$ cat src/rtl/data_serializer.sv
// Wide-to-narrow serializer: one IN_WIDTH word in, up to RATIO OUT_WIDTH slices out,
// with partial-word counts, selectable slice order and frame-end propagation.
module data_serializer #(
  parameter  int IN_WIDTH  = 64,
  parameter  int OUT_WIDTH = 8,
  parameter  int MSB_FIRST = 0,
  localparam int RATIO     = IN_WIDTH / OUT_WIDTH,
  localparam int CW        = $clog2(RATIO)
) (
  input  logic                 clk,
  input  logic                 reset,
  input  logic                 validIn,
  output logic                 readyIn,
  input  logic [IN_WIDTH-1:0]  inData,
  input  logic [CW-1:0]        inCount,
  input  logic                 inLast,
  output logic                 validOut,
  input  logic                 readyOut,
  output logic [OUT_WIDTH-1:0] outData,
  output logic                 outLast,
  output logic                 outFirst,
  output logic                 dbgState
);

  // Handshake: a transfer happens on a rising edge where valid && ready are both 1;
  // valid never waits on ready, and ready may depend combinationally on the far side's ready.

  typedef enum logic {IDLE = 1'b0, BUSY = 1'b1} state_t;

  state_t                                state_q, state_d;
  logic [IN_WIDTH-1:0]                   hold_q;
  logic [CW-1:0]                         idx_q;
  logic [CW-1:0]                         cnt_q;
  logic                                  last_q;
  logic                                  load;
  logic                                  advance;
  logic                                  out_xfer;
  logic                                  final_slice;
  logic [CW-1:0]                         sel;
  logic [RATIO-1:0][OUT_WIDTH-1:0]       slices;

  assign validOut    = (state_q == BUSY);
  assign final_slice = (idx_q == cnt_q);
  assign out_xfer    = validOut && readyOut;
  // Accepting on the final slice's transfer cycle removes the bubble between words.
  assign readyIn     = (state_q == IDLE) || (out_xfer && final_slice);
  assign dbgState    = state_q;

  assign outFirst = validOut && (idx_q == '0);
  assign outLast  = validOut && last_q && final_slice;

  assign slices  = hold_q;
  assign sel     = (MSB_FIRST != 0) ? (CW'(RATIO - 1) - idx_q) : idx_q;
  assign outData = slices[sel];

  always_comb begin
    state_d = state_q;
    load    = 1'b0;
    advance = 1'b0;
    case (state_q)
      IDLE: begin
        if (validIn) begin
          load    = 1'b1;
          state_d = BUSY;
        end
      end
      BUSY: begin
        if (out_xfer) begin
          if (final_slice) begin
            if (validIn) load    = 1'b1;
            else         state_d = IDLE;
          end else begin
            advance = 1'b1;
          end
        end
      end
      default: state_d = IDLE;
    endcase
  end

  always_ff @(posedge clk) begin
    if (reset) begin
      state_q <= IDLE;
      hold_q  <= '0;
      idx_q   <= '0;
      cnt_q   <= '0;
      last_q  <= 1'b0;
    end else begin
      state_q <= state_d;
      if (load) begin
        hold_q <= inData;
        cnt_q  <= inCount;
        last_q <= inLast;
        idx_q  <= '0;
      end else if (advance) begin
        idx_q <= idx_q + 1'b1;
      end
    end
  end

endmodule

$ cat config.mk
export PLATFORM = asap7
export DESIGN_NAME = data_serializer
export DESIGN_NICKNAME = d
export VERILOG_FILES = /design/src/rtl/data_serializer.sv
export SDC_FILE = /design/constraint.sdc
export NUM_CORES = 1
export LEC_CHECK = 0
export ABC_AREA = 1
export BUFFER_PORTS_ARGS = -buffer_cell BUFx2_ASAP7_75t_R
export CAP_MARGIN = 20
export CORE_ASPECT_RATIO = 1.75
export CORE_MARGIN = 1.2
export CORE_UTILIZATION = 30
export CORNER = TC
export CTS_CLUSTER_SIZE = 30
export DETAILED_ROUTE_END_ITERATION = 12
export PLACE_DENSITY = 0.48
export SYNTH_ARGS = -nofsm -noshare
export SYNTH_HDL_FRONTEND = slang
export SYNTH_SLANG_ARGS = --single-unit
$ cat constraint.sdc
# times in ps, capacitances in fF
create_clock -name clk -period 290 [get_ports clk]
set_input_delay 29 -clock clk [delete_from_list [all_inputs] [get_ports clk]]
set_output_delay 29 -clock clk [all_outputs]
set_load 2 [all_outputs]
## Word level (Yosys, flattened, before mapping)

Index checks and enable logic that the tools add are counted.

| operators by class | value |
|---|---|
| add/subtract/negate cells | 1 |
| $lt $le $gt $ge | 1 |
| equal/unequal tests | 1 |
| mux-type cells | 12 |
| bitwise operators | 1 |
| reductions and logical operators | 8 |

Operators by type and width:

| operator | number |
|---|---|
| 8-bit binary-select mux with 3-bit select | 1 |
| 1-bit 2-to-1 mux | 8 |
| 8-bit 2-to-1 mux | 1 |
| 1-bit logical AND | 5 |
| 3-bit by 4-bit < comparator with 1-bit output (second input constant) | 1 |
| 1-bit case mux with 2 select lines | 2 |
| 3-bit by 1-bit adder with 3-bit output (second input constant) | 1 |
| 3-bit equality test | 1 |
| 3-bit zero test | 1 |
| 2-bit OR reduction | 1 |
| 1-bit logical OR | 1 |
| 1-bit inverter | 1 |

| storage, ports and cells | value |
|---|---|
| register bits | 72 |
| input bits | 72 |
| output and inout port bits | 13 |
| logic and storage cells | 29 |

## Longest topological paths before layout

Gate-level depths: netlist of the first run.

| logic depth | value |
|---|---|
| depth after elaboration | 5 |
| mapped depth | 8 |
| mapped depth without buffers | 6 |

## Least setup slack after synthesis of the first run

No wires, ideal clock.

| timing | value |
|---|---|
| path type | register -> output |
| start | register idx_q[1] |
| end | output port outData[6] |
| arrival time | 220.8 ps |
| data required time | 261.0 ps |
| setup slack | 40.2 ps |
| stages on the path, launching flop included | 8 |
| path buffers | 2 |
| cells stage by stage | DFFHQNx1 > BUFx3 > INVx1 > NOR2x1 > BUFx2 > AO22x1 > OR3x1 > AND2x2 |

| between the ends | value |
|---|---|
| longest elaborated chain between the ends | 2 |

RTL lines:

| what | line | RTL |
|---|---|---|
| start: declaration | 32 | `logic [CW-1:0] idx_q;` |
| start signal: assignment | 96 | `idx_q <= idx_q + 1'b1;` |
| 8-bit binary-select mux with 3-bit select | 54 | `assign outData = slices[sel];` |
| 8-bit 2-to-1 mux (implied by the code) | 54 |  |
| end: declaration | 19 | `output logic [OUT_WIDTH-1:0] outData,` |

Every way passes these cells. The select of a mux whose other input is x is not followed.

## Worst setup path after layout of the first run

| timing | value |
|---|---|
| start | register idx_q[0] |
| end | output port outData[7] |

Same word-level chain as after synthesis.

==> flow_summary.json, run 1 <==
{
  "yosys.area_share.simple": 0.2214,
  "synth_compound_area_frac": 0.3136,
  "crit_slowest_cell": "DFFHQNx1",
  "track_usage": 0.06427,
  "fin_crit_ps": 323.4,
  "postSynthCellCount": 482,
  "clk_pin_slew_ps": 26,
  "die_h_um": 22.04,
  "maxCapViolCount": 0,
  "drive_gt1_frac": 0.4039,
  "rsz0062_at_grt": "yes",
  "cts_max_path_buffers": 2,
  "placed_cells": 686,
  "r2r_cells": 11,
  "holdWs_ps": 3.852,
  "min_to": "hold_q[33]$_SDFFE_PP0P_",
  "ff_latch_area_um2": 21.00,
  "switching_share": 0.3122,
  "dp_hpwl_um": 1174,
  "tightest_slew_ps": 155.8,
  "synth_xor_area_frac": 0.01985,
  "fp-row-count": 72,
  "yosys.area_share.adder": 0,
  "power_density_nw_per_um2": 8897,
  "net-switching-power_uw": 250.4,
  "multi_input_area_um2": 38.14,
  "path_cells": "INVx1, NOR2x2, BUFx6f, AO22x2, OR3x1, AND2x2, BUFx3",
  "stdcell_area_um2": 90.15,
  "r2r-end": "hold_q[11]$_SDFFE_PP0P_",
  "grt_pass1_vias": 4741,
  "hold_start": "reset",
  "initial_utilization": 0.3042,
  "arrival_ps": 294,
  "fin_crit_sh": 1.115,
  "via_per_inst": 6.011,
  "yosys.area.top_type": "DFFHQNx1",
  "numCtsBuffers": 9,
  "clk_latency_ps": 64,
  "violations": "negative setup slack",
  "core_region_area_um2": 217.3,
  "syn2layout_area_growth_pct": 36.37,
  "synth_area_leaders": "DFFHQNx1 (32%), NAND3x1 (17%), AOI21x1 (13%)",
  "ys_ff_latch": 72,
  "finClkSkew_ps": 3.589,
  "total_power_uw": 802.1,
  "worstPathRequired_ps": 261,
  "ys_warn_count": 1,
  "grt_max_degree": 70,
  "synth-seq-area-share": 0.3176,
  "route.final.wire_length_um": 1669,
  "hold_path_depth": 3,
  "avgSynthCellArea_um2": 0.1371,
  "fin_tns_setup_ps": -1077,
  "grt_pass1_wl_um": 2390,
  "m2_length_um": 577,
  "drt_iter0_drc": 61,
  "synth_comb_area_leader": "compound AO/OA/AOI/OAI gates",
  "synth_common_cells": "AOI21x1 (73), INVx1 (73), DFFHQNx1 (72)",
  "syn-num-nets": 554,
  "power.leakage_nw": 82.38,
  "vias": 4869,
  "detail-route-antenna-nets": 0,
  "internal_power_uw": 551.6,
  "fp.dieW_um": 13.62,
  "critPathMaxFanout": 8,
  "routed-wl-m3_um": 937,
  "final_util": 0.4149,
  "place_congestion": 0.5489,
  "cts-root-buf": "BUFx4",
  "p_seq_frac": 0.403,
  "synth_cell_types": 22,
  "hold_class": "input pin to register",
  "maxSlewViolCount": 0,
  "overflow": 0,
  "yosysTopAreaCellShare": 0.3176,
  "setup_ws_ps": -33.37,
  "slew-limit-headroom": 0.5132,
  "pwr-share-clk": 0.276,
  "netlist_area_um2": 66.11,
  "first_pass_iters": 4,
  "dp_slack_ps": 14.94,
  "pwr-share-comb": 0.320,
  "setup_viol": 68,
  "r2r-start": "idx_q[1]$_SDFFE_PP0P_",
  "fmax_ghz": 3.092,
  "portBuffers": 84,
  "critPathCaptureType": "output port",
  "routed.top_layer": "M5",
  "fillerInstances": 1061,
  "cp-startpoint": "idx_q[0]$_SDFFE_PP0P_",
  "final_nets": 733,
  "place_area_um2": 73.99,
  "reg2reg_slack_ps": -17,
  "drc": 0,
  "final-hold-violation-count": 0,
  "path_buf_inv": 3,
  "m4_length_um": 96,
  "max_stage_delay_ps": 61,
  "insertedDiodeCount": 0,
  "cts_tree": "done",
  "synth_ff_type": "DFFHQNx1",
  "ios": 85,
  "ys_async_sr_fraction": 0,
  "h-tree-depth": 3,
  "wire_per_inst_um": 2.060,
  "worstSetupPathType": "register to output port",
  "ir_worst_vdd_uv": 3642,
  "stdcell_count": 810,
  "die_area_um2": 300.2,
  "cts.sinks": 72,
  "status": "finished, violations left",
  "start_kind": "register",
  "critPathTopFamily": "simple AND/OR/NAND/NOR gates"
}
[cell type report]
type,instances,share of cell area
clock buffers,13,0.01844
multi-input cells,292,0.4231
flip-flops and latches,72,0.2329
repair buffers,213,0.2403
well taps,144,0.04658
clock inverters,3,0.002749
inverters,73,0.03590
[layer usage]
metal,global-route usage,vias to the layer above
M5,0.02158,0
M6,0,0
M1,-,1976
M4,0.01872,55
M3,0.1467,196
M2,0.1221,2642
M7,0,-
[power groups by stage]
stage                     clock network, mW  registers, mW  logic, mW
after floorplan                           0          0.335      0.153
after global placement                    0          0.336      0.180
after detailed placement                  0          0.336      0.181
after CTS                             0.224          0.324      0.201
after global routing                  0.234          0.324      0.269
final                                 0.222          0.324      0.257
[worst max-delay path by stage]
| stage | endpoint | slack [ps] | cells past startpoint |
|---|---|---|---|
| 2_1_floorplan | outData[6] | 40 | 7 |
| 3_3_place_gp | idx_q[1]$_SDFFE_PP0P_ | 19 | 7 |
| 3_5_place_dp | idx_q[2]$_SDFFE_PP0P_ | 15 | 7 |
| 4_1_cts | outData[1] | -39 | 7 |
| 5_1_grt | outData[3] | -50 | 7 |
| 6_report | outData[7] | -33 | 7 |
[what timing repair did]
action	CTS	global route
gates resized for setup	12	107
cloned	0	17
pin swaps	1	22
endpoints found under the setup margin	10	68
endpoints found under the hold margin	68	0
setup buffers	6	17
hold buffers	69	0
[worst min-delay path: stages]
cell and delay, ps:
BUFx2 13, BUFx3 28, AOI21x1 13
[registers in the layout (all words and copies together) (netlist names)]
register / cells
cnt_q: 3
dbgState: 1
hold_q: 64
idx_q: 3
last_q: 1
[cells in the final DEF (no fill, tap or decap), types with 2 or more instances in the layout]
cell / count
XOR2x2: 3
AO22x2: 10
BUFx4: 11
BUFx6f: 31
NAND3x2: 7
AO22x1: 22
AOI21x1: 73
NOR2x2: 4
OAI21x1: 68
DFFHQNx1: 72
AND2x2: 9
BUFx3: 18
NOR2x1: 7
AND3x1: 2
BUFx4f: 3
INVx1: 71
INVx3: 3
XOR2x1: 2
BUFx12f: 17
NAND3x1: 62
XNOR2x2: 3
BUFx2: 143
OR3x1: 16
[cell families (layout without fill, tap and decap cells)]
kind of cell / after synthesis / after routing
and+or+nand+nor: 109 / 110
AOI/OAI and AO/OA: 174 / 174
DFF: 72 / 72
xor gates and xnor gates: 8 / 8
buffers and inverters: 119 / 302
Note: power is estimated with default switching activity, not from simulation.
==> inputs of run 2 (changes only) <==
--- a/config.mk
+++ b/config.mk
@@ -14,7 +14,9 @@
 export CORNER = TC
 export CTS_CLUSTER_SIZE = 30
 export DETAILED_ROUTE_END_ITERATION = 12
+export GPL_TIMING_DRIVEN = 0
 export PLACE_DENSITY = 0.48
+export RECOVER_POWER = 100
 export SYNTH_ARGS = -nofsm -noshare
 export SYNTH_HDL_FRONTEND = slang
 export SYNTH_SLANG_ARGS = --single-unit
==> flow_summary.json, run 2 (synthesis results as in run 1) <==
{
  "route.final.wire_length_um": 1666,
  "violations": "negative setup slack",
  "grt_pass1_wl_um": 2457,
  "overflow": 0,
  "critPathMaxFanout": 5,
  "worstSetupPathType": "register to output port",
  "fillerInstances": 1151,
  "fp-row-count": 72,
  "initial_utilization": 0.3042,
  "drc": 0,
  "rsz0062_at_grt": "yes",
  "h-tree-depth": 3,
  "setup_viol": 10,
  "insertedDiodeCount": 0,
  "maxSlewViolCount": 0,
  "arrival_ps": 294,
  "track_usage": 0.06678,
  "worstPathRequired_ps": 261,
  "vias": 4866,
  "total_power_uw": 806.5,
  "ios": 85,
  "reg.largest.list": "hold_q (64), cnt_q (3), idx_q (3)",
  "stdcell_count": 824,
  "detail-route-antenna-nets": 0,
  "critPathCaptureType": "output port",
  "die_h_um": 22.04,
  "portBuffers": 82,
  "m2_length_um": 579,
  "routed-wl-m3_um": 933,
  "drt_iter0_drc": 60,
  "largest_reg_flops": 64,
  "tightest_slew_ps": 72.77,
  "fin_crit_ps": 323.0,
  "start_kind": "register",
  "m4_length_um": 88,
  "slew-limit-headroom": 0.7726,
  "cts-root-buf": "BUFx4",
  "cts_max_path_buffers": 2,
  "ir_worst_vdd_uv": 3293,
  "wire_per_inst_um": 2.022,
  "hold_class": "input pin to register",
  "ff_latch_area_um2": 21.00,
  "r2r_cells": 10,
  "cts_tree": "done",
  "fin_crit_sh": 1.114,
  "drive_gt1_frac": 0.4368,
  "power.leakage_nw": 83.63,
  "die_area_um2": 300.2,
  "via_per_inst": 5.905,
  "final-hold-violation-count": 0,
  "maxCapViolCount": 0,
  "most-common-layout-cells": "BUFx2 (159), AOI21x1 (73), DFFHQNx1 (72), INVx1 (70), OAI21x1 (68)",
  "numCtsBuffers": 9,
  "mostFrequentLayoutCell": "BUFx2",
  "core_region_area_um2": 217.3,
  "finClkSkew_ps": 5.264,
  "clk_pin_slew_ps": 27,
  "cts.sinks": 72,
  "fp.dieW_um": 13.62,
  "placed_cells": 708,
  "syn2layout_area_growth_pct": 37.19,
  "dp_slack_ps": -9.303,
  "multi_input_area_um2": 38.07,
  "hold_path_depth": 4,
  "clk_latency_ps": 65,
  "final_nets": 747,
  "fmax_ghz": 3.096,
  "grt_max_degree": 13,
  "power_density_nw_per_um2": 8893,
  "grt_pass1_vias": 4839,
  "setup_ws_ps": -33.01,
  "first_pass_iters": 4,
  "place_congestion": 0.5671,
  "dp_hpwl_um": 1270,
  "max_flop_register": "hold_q",
  "status": "finished, violations left"
}
run 2: cell types whose count changed in the layout (fill, tap and decap cells not counted), moves of 2 or more:
cell	before	now
BUFx4f	3	7
BUFx5	0	4
BUFx2	143	159
BUFx3	18	14
BUFx12f	17	14
AO22x1	22	8
AO22x2	10	24
INVx4	0	2
run 2: per-layer routing:
metal / vias to the layer above / track usage / part of all wire
M2: 2634 / 0.1261 / 0.35
M6: 0 / 0 / 0
M3: 166 / 0.1550 / 0.56
M4: 63 / 0.01683 / 0.053
M7: - / 0 / 0
M5: 0 / 0.02238 / 0.038
M1: 2003 / - / -
run 2: metrics by stage:
step | setup TNS, ps | instance area [um^2] | hold WS [ps] | utilization
floorplan | 0 | 66.11 | 40.35 | -
global placement | -44.87 | 76.28 | 59.43 | 0.3510
detailed placement | -59.04 | 76.28 | 59.78 | 0.3510
CTS | -284.7 | 86.23 | 3.738 | 0.3968
global route | -509.3 | 90.69 | 1.494 | 0.4173
finish | -300.2 | 90.69 | 4.988 | 0.4173
run 2: where the power goes:
group	leakage [nW]	internal [mW]	switching [mW]	total [mW]
Clock	2.60	0.121	0.110	0.231
Combinational	64.9	0.120	0.132	0.252
Sequential	16.1	0.317	0.00641	0.324
run 2: worst max-delay path, cell delays in order, from the launching register on:
cell and delay (ps):
DFFHQNx1 55, BUFx6f 26, INVx4 10, NOR2x2 16, BUFx3 25, AO22x2 26
OR3x1 30, AND2x2 22, BUFx3 19
run 2: layout make-up:
| type | count | area share |
|---|---|---|
| multi-input cells | 291 | 0.4198 |
| flip-flops and latches | 72 | 0.2315 |
| repair buffers | 182 | 0.1756 |
| plain buffers | 46 | 0.06833 |
| well taps | 144 | 0.04630 |
| inverters | 73 | 0.03633 |
| clock buffers | 13 | 0.01977 |
| clock inverters | 3 | 0.002412 |
run 2: repair_timing:
item | CTS | global route
setup buffers | 13 | 7
cloned | 2 | 10
endpoints found under the setup margin | 10 | 52
hold buffers | 68 | 0
pin swaps | 21 | 21
gates resized for setup | 67 | 59
endpoints found under the hold margin | 68 | 0
run 2: path summary, 6_finish.rpt:
kind	startpoint	to	slack, ps
min reg2reg	hold_q[55]$_SDFFE_PP0P_	hold_q[55]$_SDFFE_PP0P_	63
min	inData[49]	hold_q[49]$_SDFFE_PP0P_	5
max reg2reg	idx_q[0]$_SDFFE_PP0P_	hold_q[27]$_SDFFE_PP0P_	5
max	idx_q[0]$_SDFFE_PP0P_	outData[6]	-33
==> inputs of run 3 (changes only) <==
--- a/config.mk
+++ b/config.mk
@@ -17,6 +17,7 @@
 export GPL_TIMING_DRIVEN = 0
 export PLACE_DENSITY = 0.48
 export RECOVER_POWER = 100
+export SETUP_SLACK_MARGIN = 30.0
 export SYNTH_ARGS = -nofsm -noshare
 export SYNTH_HDL_FRONTEND = slang
 export SYNTH_SLANG_ARGS = --single-unit
==> flow_summary.json, run 3 (synthesis results as in run 1) <==
{
  "fin_crit_ps": 323.6,
  "place_area_um2": 76.28,
  "stdcell_area_um2": 100.7,
  "mostFrequentLayoutCell": "BUFx2",
  "dp_hpwl_um": 1270,
  "r2r-end": "hold_q[40]$_SDFFE_PP0P_",
  "dp_slack_ps": -9.303,
  "initial_utilization": 0.3042,
  "via_per_inst": 5.919,
  "drive_gt1_frac": 0.5114,
  "finClkSkew_ps": 5.218,
  "worstPathRequired_ps": 261,
  "min_to": "hold_q[32]$_SDFFE_PP0P_",
  "slew-limit-headroom": 0.7009,
  "ff_latch_area_um2": 21.00,
  "crit_slowest_cell": "DFFHQNx1",
  "cp-startpoint": "idx_q[1]$_SDFFE_PP0P_",
  "max_stage_delay_ps": 57,
  "numCtsBuffers": 9,
  "portBuffers": 82,
  "multi_input_area_um2": 43.33,
  "fp.dieW_um": 13.62,
  "cts_max_path_buffers": 2,
  "cts_tree": "done",
  "fillerInstances": 1117,
  "grt_max_degree": 13,
  "fin_crit_sh": 1.116,
  "status": "finished, violations left",
  "grt_pass1_wl_um": 2567,
  "grt_pass1_vias": 4930,
  "fmax_ghz": 3.090,
  "start_kind": "register",
  "vias": 4996,
  "syn2layout_area_growth_pct": 52.34,
  "violations": "negative setup slack",
  "fp-row-count": 72,
  "power.leakage_nw": 96.47,
  "path_cells": "BUFx6f, BUFx6f, XNOR2x2, NAND3x1, AOI21x1, BUFx6f, BUFx12f, BUFx6f",
  "arrival_ps": 295,
  "track_usage": 0.06986,
  "clk_pin_slew_ps": 25,
  "first_pass_iters": 4,
  "rsz0062_at_grt": "yes",
  "hold_path_depth": 4,
  "detail-route-antenna-nets": 0,
  "final_util": 0.4634,
  "cts.sinks": 72,
  "maxSlewViolCount": 0,
  "largest_reg_flops": 64,
  "stdcell_count": 844,
  "power_density_nw_per_um2": 8665,
  "setup_ws_ps": -33.59,
  "r2r-start": "idx_q[1]$_SDFFE_PP0P_",
  "holdWs_ps": 3.780,
  "reg2reg_slack_ps": -19,
  "drt_iter0_drc": 48,
  "h-tree-depth": 3,
  "die_h_um": 22.04,
  "max_flop_register": "hold_q",
  "ios": 85,
  "final_nets": 767,
  "final-hold-violation-count": 0,
  "drc": 0,
  "route.final.wire_length_um": 1717,
  "most-common-layout-cells": "BUFx2 (163), AOI21x1 (73), DFFHQNx1 (72), INVx1 (70), OAI21x1 (68)",
  "setup_viol": 78,
  "hold_class": "input pin to register",
  "crit_top_cell": "BUFx6f",
  "cts-root-buf": "BUFx4",
  "placed_cells": 708,
  "worstSetupPathType": "register to output port",
  "hold_start": "inData[32]",
  "maxCapViolCount": 0,
  "total_power_uw": 872.6,
  "fin_tns_setup_ps": -1029,
  "r2r_cells": 12,
  "tightest_slew_ps": 95.72,
  "wire_per_inst_um": 2.034,
  "overflow": 0,
  "critPathCaptureType": "output port",
  "insertedDiodeCount": 0,
  "clk_latency_ps": 65,
  "critPathMaxFanout": 5,
  "reg.largest.list": "hold_q (64), cnt_q (3), idx_q (3)",
  "core_region_area_um2": 217.3,
  "place_congestion": 0.5671,
  "ir_worst_vdd_uv": 3478,
  "die_area_um2": 300.2
}
==> run 3: cell types whose count changed in the layout (fill, tap and decap cells not counted) <==
| cell | before | now |
|---|---|---|
| AO22x1 | 8 | 7 |
| AO22x2 | 24 | 25 |
| BUFx12f | 14 | 33 |
| BUFx2 | 159 | 163 |
| BUFx3 | 14 | 17 |
| BUFx4f | 7 | 4 |
| BUFx6f | 30 | 27 |
| NAND3x1 | 63 | 23 |
| NAND3x2 | 6 | 46 |
==> run 3: final cells by class <==
| class | count | area share |
|---|---|---|
| timing repair buffer | 202 | 0.2012 |
| inverter | 73 | 0.03272 |
| tap | 144 | 0.04170 |
| multi-input combinational | 291 | 0.4303 |
| clock inverter | 3 | 0.002172 |
| buffer | 46 | 0.06559 |
| clock buffer | 13 | 0.01781 |
| sequential | 72 | 0.2085 |
==> run 3: critical path: cells and delay by family, from the launching register on <==
kind / cells / cell delay (ps)
AO/OA/AOI/OAI: 1 / 14
XOR/XNOR: 1 / 35
buffers and inverters: 5 / 104
flip-flops: 1 / 57
AND/OR/NAND/NOR: 1 / 18
==> run 3: per-layer routing <==
metal  vias to the layer above  share of wire  global-route usage  wire [um]
M1                        2004              -                   -          -
M2                        2761           0.34              0.1331        588
M3                         169           0.56              0.1609        965
M4                          62          0.053             0.01710         91
M5                           0          0.043             0.02452         73
M6                           0              0                   0          0
M7                           -              0                   0          0
==> run 3: what timing repair did <==
item,4_1_cts,5_1_grt
pin swaps,51,34
cloned,8,8
setup buffers,15,16
endpoints found under the setup margin,55,83
resized for setup,151,46
hold buffers,69,4
hold endpoints to repair,68,4
==> run 3: how the worst max path moves through the flow <==
stage | end | slack, ps
6_report | readyIn | -34
5_1_grt | readyIn | -44
4_1_cts | outData[1] | -34
3_5_place_dp | outData[6] | -9
3_3_place_gp | outData[4] | -8
2_1_floorplan | outData[6] | 40
==> run 3: power by group <==
part / leakage (nW) / switching [mW] / internal [mW]
clock network: 2.60 / 0.111 / 0.121
logic: 77.7 / 0.159 / 0.158
registers: 16.1 / 0.00644 / 0.317
